**src/rtl/uart_prog_loader.sv**
```systemverilog
// rtl/uart_prog_loader.sv - UART 8N1 receiver feeding a length-prefixed instruction-memory loader
// Image format: 4-byte little-endian word count N, then N little-endian 32-bit words.
module uart_prog_loader #(
  parameter int CLKS_PER_BIT = 868
) (
  input  logic        clk,
  input  logic        rst,
  input  logic        rx_i,
  output logic        upg_wen_o,
  output logic [13:0] upg_adr_o,
  output logic [31:0] upg_dat_o,
  output logic        upg_done_o,
  output logic        err_o
);

  localparam int CW = $clog2(CLKS_PER_BIT + 1);
  localparam logic [CW-1:0] BIT_LAST  = CW'(CLKS_PER_BIT - 1);
  localparam logic [CW-1:0] HALF_LAST = CW'(CLKS_PER_BIT / 2 - 1);
  localparam logic [31:0]   MAX_WORDS = 32'd16384;

  typedef enum logic [1:0] {RX_IDLE, RX_START, RX_DATA, RX_STOP} rx_state_t;
  typedef enum logic [1:0] {LD_LEN, LD_DATA, LD_DONE} ld_state_t;

  // Synchronizer resets to the idle-high level so reset release never looks like a start bit.
  logic rx_meta, rx_sync;
  always_ff @(posedge clk or posedge rst) begin
    if (rst) begin
      rx_meta <= 1'b1;
      rx_sync <= 1'b1;
    end else begin
      rx_meta <= rx_i;
      rx_sync <= rx_meta;
    end
  end

  rx_state_t     rx_state, rx_state_nx;
  logic [CW-1:0] clk_cnt;
  logic [2:0]    bit_idx;
  logic [7:0]    rx_sh;
  logic          byte_valid, frame_err;
  logic          bit_tick, half_tick;

  assign bit_tick  = (clk_cnt == BIT_LAST);
  assign half_tick = (clk_cnt == HALF_LAST);

  always_comb begin
    rx_state_nx = rx_state;
    case (rx_state)
      RX_IDLE:  if (!rx_sync) rx_state_nx = RX_START;
      RX_START: if (half_tick) rx_state_nx = rx_sync ? RX_IDLE : RX_DATA;
      RX_DATA:  if (bit_tick && bit_idx == 3'd7) rx_state_nx = RX_STOP;
      RX_STOP:  if (bit_tick) rx_state_nx = RX_IDLE;
      default:  rx_state_nx = RX_IDLE;
    endcase
  end

  always_ff @(posedge clk or posedge rst) begin
    if (rst) begin
      rx_state   <= RX_IDLE;
      clk_cnt    <= '0;
      bit_idx    <= '0;
      rx_sh      <= '0;
      byte_valid <= 1'b0;
      frame_err  <= 1'b0;
    end else begin
      rx_state   <= rx_state_nx;
      clk_cnt    <= (rx_state == RX_IDLE || rx_state_nx != rx_state || bit_tick) ? '0 : clk_cnt + 1'b1;
      byte_valid <= (rx_state == RX_STOP) && bit_tick && rx_sync;
      frame_err  <= (rx_state == RX_STOP) && bit_tick && !rx_sync;
      if (rx_state == RX_IDLE) bit_idx <= '0;
      if (rx_state == RX_DATA && bit_tick) begin
        rx_sh   <= {rx_sync, rx_sh[7:1]};
        bit_idx <= bit_idx + 3'd1;
      end
    end
  end

  ld_state_t   ld_state, ld_state_nx;
  logic [1:0]  byte_cnt;
  logic [31:0] asm_sh, asm_word;
  logic [13:0] word_idx, last_idx;
  logic        last_byte;

  // rx_sh holds the received byte for as long as byte_valid is high.
  assign asm_word  = {rx_sh, asm_sh[31:8]};
  assign last_byte = byte_valid && (byte_cnt == 2'd3);

  always_comb begin
    ld_state_nx = ld_state;
    case (ld_state)
      LD_LEN: if (last_byte) begin
        if (asm_word == 32'd0) ld_state_nx = LD_DONE;
        else if (asm_word <= MAX_WORDS) ld_state_nx = LD_DATA;
      end
      LD_DATA: if (last_byte && word_idx == last_idx) ld_state_nx = LD_DONE;
      default: ld_state_nx = ld_state;
    endcase
  end

  always_ff @(posedge clk or posedge rst) begin
    if (rst) begin
      ld_state   <= LD_LEN;
      byte_cnt   <= '0;
      asm_sh     <= '0;
      word_idx   <= '0;
      last_idx   <= '0;
      upg_wen_o  <= 1'b0;
      upg_adr_o  <= '0;
      upg_dat_o  <= '0;
      upg_done_o <= 1'b0;
      err_o      <= 1'b0;
    end else begin
      ld_state  <= ld_state_nx;
      upg_wen_o <= 1'b0;
      if (frame_err) err_o <= 1'b0 | 1'b1;
      if (byte_valid && ld_state != LD_DONE) begin
        asm_sh   <= asm_word;
        byte_cnt <= byte_cnt + 2'd1;
      end
      if (last_byte) begin
        case (ld_state)
          LD_LEN: begin
            // An oversize header leaves byte_cnt wrapped to 0, ready for a fresh header.
            if (asm_word > MAX_WORDS) err_o <= 1'b1;
            else if (asm_word == 32'd0) upg_done_o <= 1'b1;
            else last_idx <= asm_word[13:0] - 14'd1;
          end
          LD_DATA: begin
            upg_wen_o <= 1'b1;
            upg_dat_o <= asm_word;
            upg_adr_o <= word_idx;
            if (word_idx == last_idx) upg_done_o <= 1'b1;
            else word_idx <= word_idx + 14'd1;
          end
          default: ;
        endcase
      end
    end
  end

endmodule

```
**config.mk**
```make
export PLATFORM = ihp-sg13g2
export DESIGN_NAME = uart_prog_loader
export DESIGN_NICKNAME = d
export VERILOG_FILES = /design/src/rtl/uart_prog_loader.sv
export SDC_FILE = /design/constraint.sdc
export NUM_CORES = 1
export LEC_CHECK = 0
export ABC_AREA = 1
export BUFFER_PORTS_ARGS = -buffer_cell sg13g2_buf_4
export CORE_MARGIN = 30
export CORE_UTILIZATION = 60
export DETAILED_ROUTE_END_ITERATION = 6
export PLACE_DENSITY = 0.86
export REMOVE_ABC_BUFFERS = 1
export SYNTH_ARGS = -nofsm -noshare
export SYNTH_HDL_FRONTEND = slang
export SYNTH_SLANG_ARGS = --single-unit
```
**constraint.sdc**
```tcl
create_clock -name clk -period 3.9 [get_ports clk]
set_input_delay 0.195 -clock clk [delete_from_list [all_inputs] [get_ports clk]]
set_output_delay 0.195 -clock clk [all_outputs]
set_load 0.1 [all_outputs]
```
==> results of run 1 <==
## layer usage
layer / up-vias / global-route usage [%]
Metal5: - / 0
Metal4: 2 / 0.0603
Metal3: 116 / 9.84
Metal2: 2057 / 18.2
Metal1: 2360 / -
## critical path: stages (launching register included)
cell and delay, ns:
dfrbpq_1 0.20, nor2_2 0.10, nand4_1 0.25, nor3_2 0.19
nand4_1 0.31, nor3_2 0.21, nand4_1 0.24, nand2_2 0.08
nor2b_2 0.23, buf_1 0.23, nor2b_1 0.07, nor2_1 0.06
## what timing repair did
| action | CTS | global route |
|---|---|---|
| setup buffers | 0 | 0 |
| setup endpoints to repair | 0 | 0 |
| hold buffers | 1 | 0 |
| endpoints found under the hold margin | 1 | 0 |
## cells in the final DEF (no fill, tap or decap)
cell | Yosys | routed
a21oi_1 | 53 | 53
nor3_1 | 31 | 31
a221oi_1 | 3 | 3
inv_1 | 81 | 85
nand2_2 | 1 | 1
a22oi_1 | 6 | 6
nand2_1 | 61 | 61
nor2b_2 | 11 | 11
inv_2 | 2 | 2
a21o_1 | 1 | 1
nand4_1 | 9 | 9
dlygate4sd3_1 | 0 | 1
nor3_2 | 2 | 2
nand2b_1 | 8 | 8
nor2b_1 | 7 | 7
or2_1 | 1 | 1
o21ai_1 | 35 | 35
mux2_1 | 4 | 4
dfrbpq_1 | 132 | 132
nand3_1 | 13 | 13
xor2_1 | 4 | 4
buf_8 | 2 | 16
xnor2_1 | 23 | 23
nand3b_1 | 2 | 2
and4_1 | 1 | 1
and2_1 | 1 | 1
nor2_2 | 11 | 11
nor2_1 | 86 | 86
nor4_1 | 2 | 2
buf_4 | 1 | 84
buf_1 | 18 | 50
## state kept, by name, summed over array words and instances, names as in the netlist, 2 cells and up
register   flops
upg_dat_o     32
upg_adr_o     14
last_idx      14
clk_cnt       10
rx_sh          8
asm_sh        24
word_idx      14
bit_idx        3
rx_state       2
ld_state       2
byte_cnt       2
## synthesized netlist by cell type
cell type and number:
a21o_1 1, a21oi_1 53, a221oi_1 3, a22oi_1 6, and2_1 1, and4_1 1, buf_1 18, buf_2 1
buf_4 1, buf_8 2, dfrbpq_1 132, inv_1 81, inv_2 2, mux2_1 4, nand2_1 61, nand2_2 1
nand2b_1 8, nand3_1 13, nand3b_1 2, nand4_1 9, nor2_1 86, nor2_2 11, nor2b_1 7, nor2b_2 11
nor3_1 31, nor3_2 2, nor4_1 2, o21ai_1 35, or2_1 1, xnor2_1 23, xor2_1 4
## report_power, final
| group | internal (W) | total [W] | switching (W) |
|---|---|---|---|
| Combinational | 0.0000189 | 0.0000537 | 0.0000348 |
| Clock | 0.000611 | 0.000990 | 0.000379 |
| Sequential | 0.00186 | 0.00188 | 0.0000134 |
## how the worst max path moves through the flow
stage,start,end,cells past startpoint
2_1_floorplan,byte_cnt[0],word_idx[13],9
3_3_place_gp,asm_sh[8],last_idx[10],11
3_5_place_dp,asm_sh[8],last_idx[11],11
4_1_cts,asm_sh[8],last_idx[11],11
5_1_grt,asm_sh[8],last_idx[11],11
6_report,asm_sh[8],last_idx[11],11
## cell families after synthesis
kind of cell	after synthesis	share of synthesized area [%]
simple gates	247	19.7
flops	132	61.1
buf+inv	105	6.20
compound gates	98	8.68
xor+xnor	27	3.70
mux	4	0.685
## metrics by stage
step	instance area (um^2)	setup slack (ns)	util, %	total power (W)	hold slack (ns)
after floorplan	10400	0.678	-	0.00194	0.184
after global placement	11500	1.86	65.6	0.00194	0.187
after detailed placement	11500	1.66	65.6	0.00195	0.184
after CTS	12400	1.64	70.7	0.00293	0.0667
after global routing	12400	1.38	70.7	0.00300	0.0617
final	12400	1.61	70.7	0.00292	0.0687
## final cells by class
class | count | area (um^2)
clock buffer | 49 | 856
multi-input combinational | 376 | 3470
sequential | 132 | 6470
fill | 774 | 5140
timing repair buffer | 102 | 1120
clock inverter | 4 | 21.8
inverter | 83 | 455
==> results.toml, run 1 <==
[detailed_routing]
via_count = 4535
drcViolationCount = 0
drt_iter0_drc = 220
avgRoutedWirePerCell_um = 24.5
wl_metal3_mm = 7.37
ant_nets = 0
metal2_length_mm = 10.2
drt_wl_total_mm = 18.3
first_pass_iters = 4
highest_layer = "Metal5"
vias_per_cell = 6.08
routed-wl-metal4_um = 714

[floorplanning]
start_util_pct = 60.4
core_um2 = 17500
die_w_um = 193
fp.dieH_um = 193
die_area_um2 = 37200
num_io_pins = 52
n_tap_cell = 0
row_count = 35

[grt]
grt_start_max_net_pins = 17
antenna_found_initial = 0
track_usage_pct = 6.79
grt_pass1_wl_mm = 29.4
grt_overflow = 0
grt_pass1_vias = 4499

[synthesis]
synthTopCellsByArea = "dfrbpq_1, nor2_1, a21oi_1"
yosysTopAreaCell = "dfrbpq_1"
ys_seq_elements = 132
netlist.area_leader.share_pct = 61.1
ys_seq_area_share_pct = 61.1
synth_cells = 613
synth.avg_cell_area_um2 = 17.3
syn-cell-area_um2 = 10600
yosys_warnings = 1
yosysUniqueCellTypes = 31

[placed_design]
dp_cells = 692
place_congestion = 0.505
dp_hpwl_mm = 13.7
place.port_buffers = 51

[setup_path]
r2r_slack_ns = 1.61
r2r_start = "asm_sh[8]"
worst-endpoint-required_ns = 4.20
crit_fanout = 8
endpoint_kind = "register"
reg2regPathDepth = 11
crit_type = "reg -> reg"
worst_r2r_endpoint = "last_idx[11]"
worstSetupStartpointType = "register"
arrival_ns = 2.59

[timing]
clock_skew_ns = 0.00932
finalSetupViolations = 0
drv_fanout = 1
final-max-slew-violation-count = 0
finalCritPeriodShare_pct = 58.8
max_slew_margin_pct = 85.5
final.min_clock_period_ns = 2.29
tns_ns = 0
hold_viol = 0
tightest_slew_ns = 0.363
max_freq_mhz = 436
rsz0062_at_grt = "false"

[cts]
cts_tree = "done"
post_cts_resized = 0
clk_pin_slew_worst_paths_ns = 0.04
clock_latency_ns = 0.42
numCtsBuffers = 49
h-tree-depth = 5
root_buffer = "buf_4"
cts_sinks = 132
clock_path_buffers = 3

[job]
drv_cap = 0

[status]
violations = "fanout limit"
status = "finished with violations"

[final_layout]
drive_above_1_share_pct = 17.0
area_growth_pct = 17.0
finalNonFillerCells = 746
antenna_cells = 0
fin_nets = 747

[power]
peakVddDrop_mv = 1.95
pwr_density_cell_nw_per_um2 = 236
p_leak_nw = 404

[hold_path]
holdCritPathClass = "in -> async"
No activity file was read; power rests on OpenSTA's default activity.
==> run 2: changes to the inputs <==
Settings changed: CORE_UTILIZATION 60 to 58, PLACE_DENSITY 0.86 to 0.83.
Clock period 3.9 ns to 2.35 ns, I/O delays scaled along.
==> results.toml, run 2 (synthesized netlist as in run 1, its figures left out) <==
[detailed_routing]
via_count = 4462
ant_nets = 0
drt_iter0_drc = 234
first_pass_iters = 4
vias_per_cell = 5.93
avgRoutedWirePerCell_um = 23.6
drt_wl_total_mm = 17.7
drcViolationCount = 0

[setup_path]
r2r_slack_ns = 0.21
r2r_start = "asm_sh[8]"
crit_type = "reg -> reg"
cp_slowest_cell = "nand4_1"
path_common_cell = "nand4_1"
crit_path_cell_trace = "nor2_2, nand4_1, nor3_2, nand4_1, nor3_2, nand4_1, nand2_2, nor2b_2, buf_2, nor2b_2, nor2_2"
crit_fanout = 8
reg2regPathDepth = 11
max_stage_delay_ns = 0.29
worstSetupStartpointType = "register"
worst_r2r_endpoint = "last_idx[7]"
arrival_ns = 2.45
crit_family = "simple AND/OR/NAND/NOR gates"
endpoint_kind = "register"
path_buf_inv = 1
worst-endpoint-required_ns = 2.66

[cts]
cts_sinks = 132
numCtsBuffers = 49
h-tree-depth = 5
root_buffer = "buf_4"
post_cts_resized = 0
clock_latency_ns = 0.43
clock_path_buffers = 3
clk_pin_slew_worst_paths_ns = 0.04
cts_tree = "done"

[grt]
grt_pass1_vias = 4501
track_usage_pct = 6.29
grt_start_max_net_pins = 17
grt_overflow = 0
grt_pass1_wl_mm = 28.4
antenna_found_initial = 0

[placed_design]
place_congestion = 0.511
place.port_buffers = 51
post-place-ws_ns = 0.206
dp_hpwl_mm = 13.4

[power]
pwr_density_cell_nw_per_um2 = 390
p_leak_nw = 420
pwr-share-comb_pct = 1.9
netSwitchingFraction_pct = 14.7
seq_power_share_pct = 64.2
peakVddDrop_mv = 4.57
power_w = 0.00485
internal_power_w = 0.00414
power_frac_clock_pct = 33.9
p_switching_w = 0.000711

[floorplanning]
num_io_pins = 52
die_w_um = 195
core_um2 = 17800
fp.dieH_um = 195
n_tap_cell = 0
die_area_um2 = 38100
row_count = 35
start_util_pct = 59.3

[timing]
final.min_clock_period_ns = 2.14
finalCritPeriodShare_pct = 91.0
tightest_slew_ns = 0.284
max_slew_margin_pct = 88.7
hold_viol = 0
worst_slack_ns = 0.211
tns_ns = 0
clock_skew_ns = 0.0199
rsz0062_at_grt = "false"
max_freq_mhz = 467
final-max-slew-violation-count = 0
finalSetupViolations = 0
drv_fanout = 1

[status]
violations = "fanout limit"
status = "finished with violations"

[final_layout]
area_growth_pct = 17.4
fillers = 812
fin_nets = 753
largest_reg_flops = 32
final_common_cell = "dfrbpq_1"
largest-register = "upg_dat_o"
multi_input_area_um2 = 3470
final_cell_mix = "dfrbpq_1, nor2_1, inv_1"
drive_above_1_share_pct = 17.2
top_regs = "upg_dat_o (32), asm_sh (24)"
seq_area_um2 = 6470
antenna_cells = 0

[job]
drv_cap = 0

[hold_path]
holdCritPathClass = "in -> async"
-- run 2: changes by cell type in the layout (fill, tap and decap cells not counted), sizes merged --
cell / change
buf: +6
-- run 2: repair_timing --
action / CTS / global route
setup buffers: 0 / 3
hold endpoints to repair: 1 / 0
hold buffers: 1 / 0
endpoints found under the setup margin: 0 / 7
-- run 2: per-layer routing --
| layer | up-vias | global-route usage [%] | wire [um] |
|---|---|---|---|
| Metal3 | 82 | 9.67 | 7500 |
| Metal2 | 2013 | 16.2 | 9810 |
| Metal1 | 2367 | - | - |
| Metal4 | 0 | 0 | 409 |
| Metal5 | - | 0 | 0 |
-- run 2: worst max-delay path by stage --
stage                     start           end  slack [ns]  cells after the start
floorplan           byte_cnt[0]  word_idx[13]       -0.87                      9
global placement      asm_sh[8]   last_idx[4]        0.39                     11
detailed placement    asm_sh[9]   last_idx[7]        0.21                     11
CTS                   asm_sh[9]   last_idx[7]        0.19                     11
global route          asm_sh[8]   last_idx[4]        0.01                     11
finish                asm_sh[8]   last_idx[7]        0.21                     11
-- run 2: power by group through the flow --
| stage | registers [W] | clock network (W) | logic [W] |
|---|---|---|---|
| final | 0.00311 | 0.00164 | 0.0000933 |
| after global routing | 0.00312 | 0.00177 | 0.000104 |
| after CTS | 0.00311 | 0.00166 | 0.0000931 |
| after detailed placement | 0.00315 | 0 | 0.0000915 |
| after global placement | 0.00314 | 0 | 0.0000842 |
| after floorplan | 0.00316 | 0 | 0.0000625 |
-- run 2: through the flow --
stage          utilization, %  cell area, um^2  std cells  hold slack, ns
2_1_floorplan               -            10400        591           0.168
3_3_place_gp             64.5            11500        695           0.184
3_5_place_dp             64.5            11500        695           0.184
4_1_cts                  69.6            12400        749           0.147
5_1_grt                  69.7            12400        752           0.159
6_report                 69.7            12400        752           0.148
-- run 2: cell type report --
cell class              instances  share of cell area, %
repair buffers                108                   9.38
multi-input cells             376                   27.9
clock buffers                  49                   6.89
flip-flops and latches        132                   52.0
inverters                      83                   3.66
clock inverters                 4                  0.175
-- run 2: worst reg2reg max path: stages (launching register included) --
cell      delay (ns)
dfrbpq_1        0.21
nor2_2          0.12
nand4_1         0.22
nor3_2          0.18
nand4_1         0.29
nor3_2          0.21
nand4_1         0.20
nand2_2         0.07
nor2b_2         0.22
buf_2           0.21
nor2b_2         0.06
nor2_2          0.04
==> run 3: changes to the inputs <==
Settings changed: CORE_UTILIZATION 58 to 56, PLACE_DENSITY 0.83 to 0.81.
==> results.toml, run 3 (synthesized netlist as in run 1, its figures left out) <==
[grt]
grt_pass1_wl_mm = 28.4
grt_start_max_net_pins = 17
track_usage_pct = 6.14
grt_pass1_vias = 4526
grt_overflow = 0
antenna_found_initial = 0

[floorplanning]
fp.dieH_um = 198
n_tap_cell = 0
num_io_pins = 52
start_util_pct = 56.7
die_w_um = 198
core_um2 = 18700
row_count = 36
die_area_um2 = 39000

[setup_path]
path_common_cell = "nand4_1"
setup.worst_path.end = "last_idx[0]"
arrival_ns = 2.42
max_stage_delay_ns = 0.27
crit_path_cell_trace = "nor2_2, nand4_1, buf_2, nor3_2, nand4_1, nor3_2, nand4_1, nand2_2, nor2b_2, buf_2, nor2b_2, nor2_2"
worst_r2r_endpoint = "last_idx[0]"
crit_start = "asm_sh[9]"
crit_fanout = 8
crit_type = "reg -> reg"
worstSetupStartpointType = "register"
r2r_start = "asm_sh[9]"
endpoint_kind = "register"
reg2regPathDepth = 12
worst-endpoint-required_ns = 2.65
cp_slowest_cell = "nand4_1"
r2r_slack_ns = 0.23

[cts]
numCtsBuffers = 49
cts_tree = "done"
clk_pin_slew_worst_paths_ns = 0.04
h-tree-depth = 5
clock_latency_ns = 0.43
clock_path_buffers = 3
root_buffer = "buf_4"
cts_sinks = 132

[placed_design]
dp_hpwl_mm = 13.2
place_congestion = 0.501
place.port_buffers = 51

[power]
pwr-share-comb_pct = 1.9
pwr_density_cell_nw_per_um2 = 390
seq_power_share_pct = 64.4
p_leak_nw = 476
power_w = 0.00484
p_switching_w = 0.000698
internal_power_w = 0.00414
power_frac_clock_pct = 33.7
peakVddDrop_mv = 4.95
netSwitchingFraction_pct = 14.4

[final_layout]
drive_above_1_share_pct = 17.3
antenna_cells = 0
largest_reg_flops = 32
fin_nets = 747
top_regs = "upg_dat_o (32), asm_sh (24)"
final_cell_mix = "dfrbpq_1, nor2_1, inv_1"
final_util_pct = 66.3
largest-register = "upg_dat_o"
final_common_cell = "dfrbpq_1"
area_growth_pct = 17.0

[detailed_routing]
routed-wl-metal4_um = 393
ant_nets = 0
first_pass_iters = 4
drt_wl_total_mm = 17.5
wl_metal3_mm = 7.01
drt_iter0_drc = 183
avgRoutedWirePerCell_um = 23.5
via_count = 4447
drcViolationCount = 0
vias_per_cell = 5.96
metal2_length_mm = 10.1

[timing]
hold_viol = 0
drv_fanout = 1
final.min_clock_period_ns = 2.12
rsz0062_at_grt = "false"
finalCritPeriodShare_pct = 90.1
max_slew_margin_pct = 87.6
final-max-slew-violation-count = 0
tightest_slew_ns = 0.310
clock_skew_ns = 0.0144
finalSetupViolations = 0
max_freq_mhz = 472

[job]
drv_cap = 0

[status]
status = "finished with violations"
violations = "fanout limit"

[hold_path]
holdCritPathClass = "in -> async"
run 3: cell count changes in the layout (fill, tap and decap cells not counted), sizes merged:
cell  change
buf       -6
run 3: repair_timing:
action / CTS / global route
setup buffers: 0 / 2
hold buffers: 1 / 0
endpoints found under the hold margin: 1 / 0
resized for setup: 0 / 1
setup endpoints to repair: 0 / 8
run 3: worst min path at each step:
stage          endpoint  slack, ns
2_1_floorplan   rx_meta       0.17
3_3_place_gp    rx_sync       0.19
3_5_place_dp    rx_sync       0.19
4_1_cts        rx_sh[6]       0.01
5_1_grt        rx_sh[6]       0.04
6_report       rx_sh[6]       0.03
run 3: power by group through the flow:
stage	clock [W]	combinational (W)	sequential, W
floorplan	0	0.0000625	0.00316
global placement	0	0.0000827	0.00314
detailed placement	0	0.0000885	0.00315
CTS	0.00165	0.0000904	0.00311
global route	0.00176	0.000103	0.00312
finish	0.00163	0.0000910	0.00312
run 3: critical path, delay by kind of cell (launching register included):
family | cells | cell delay, ns
DFF | 1 | 0.21
and+or+nand+nor | 10 | 1.43
buffers and inverters | 2 | 0.34
run 3: stage by stage:
stage / setup TNS, ns / instance area [um^2] / setup WS (ns) / instances / hold WS (ns)
final: 0 / 12400 / 0.233 / 746 / 0.0334
after CTS: 0 / 12400 / 0.151 / 744 / 0.0108
after global routing: 0 / 12400 / 0.0771 / 746 / 0.0378
after floorplan: -48.52 / 10400 / -0.872 / 591 / 0.168
after detailed placement: 0 / 11500 / 0.172 / 690 / 0.191
after global placement: 0 / 11500 / 0.311 / 690 / 0.188
run 3: routing by layer:
metal	global-route usage, %	up-vias	share of wire (%)
Metal1	-	2352	-
Metal2	16.5	2024	58
Metal5	0	-	0
Metal3	8.84	71	40
Metal4	0.0906	0	2.2
run 3: layout make-up:
| type | count | area [um^2] |
|---|---|---|
| Clock inverter | 4 | 21.8 |
| Multi-Input combinational cell | 376 | 3470 |
| Inverter | 83 | 455 |
| Timing Repair Buffer | 102 | 1120 |
| Sequential cell | 132 | 6470 |
| Fill cell | 872 | 6290 |
| Clock buffer | 49 | 856 |
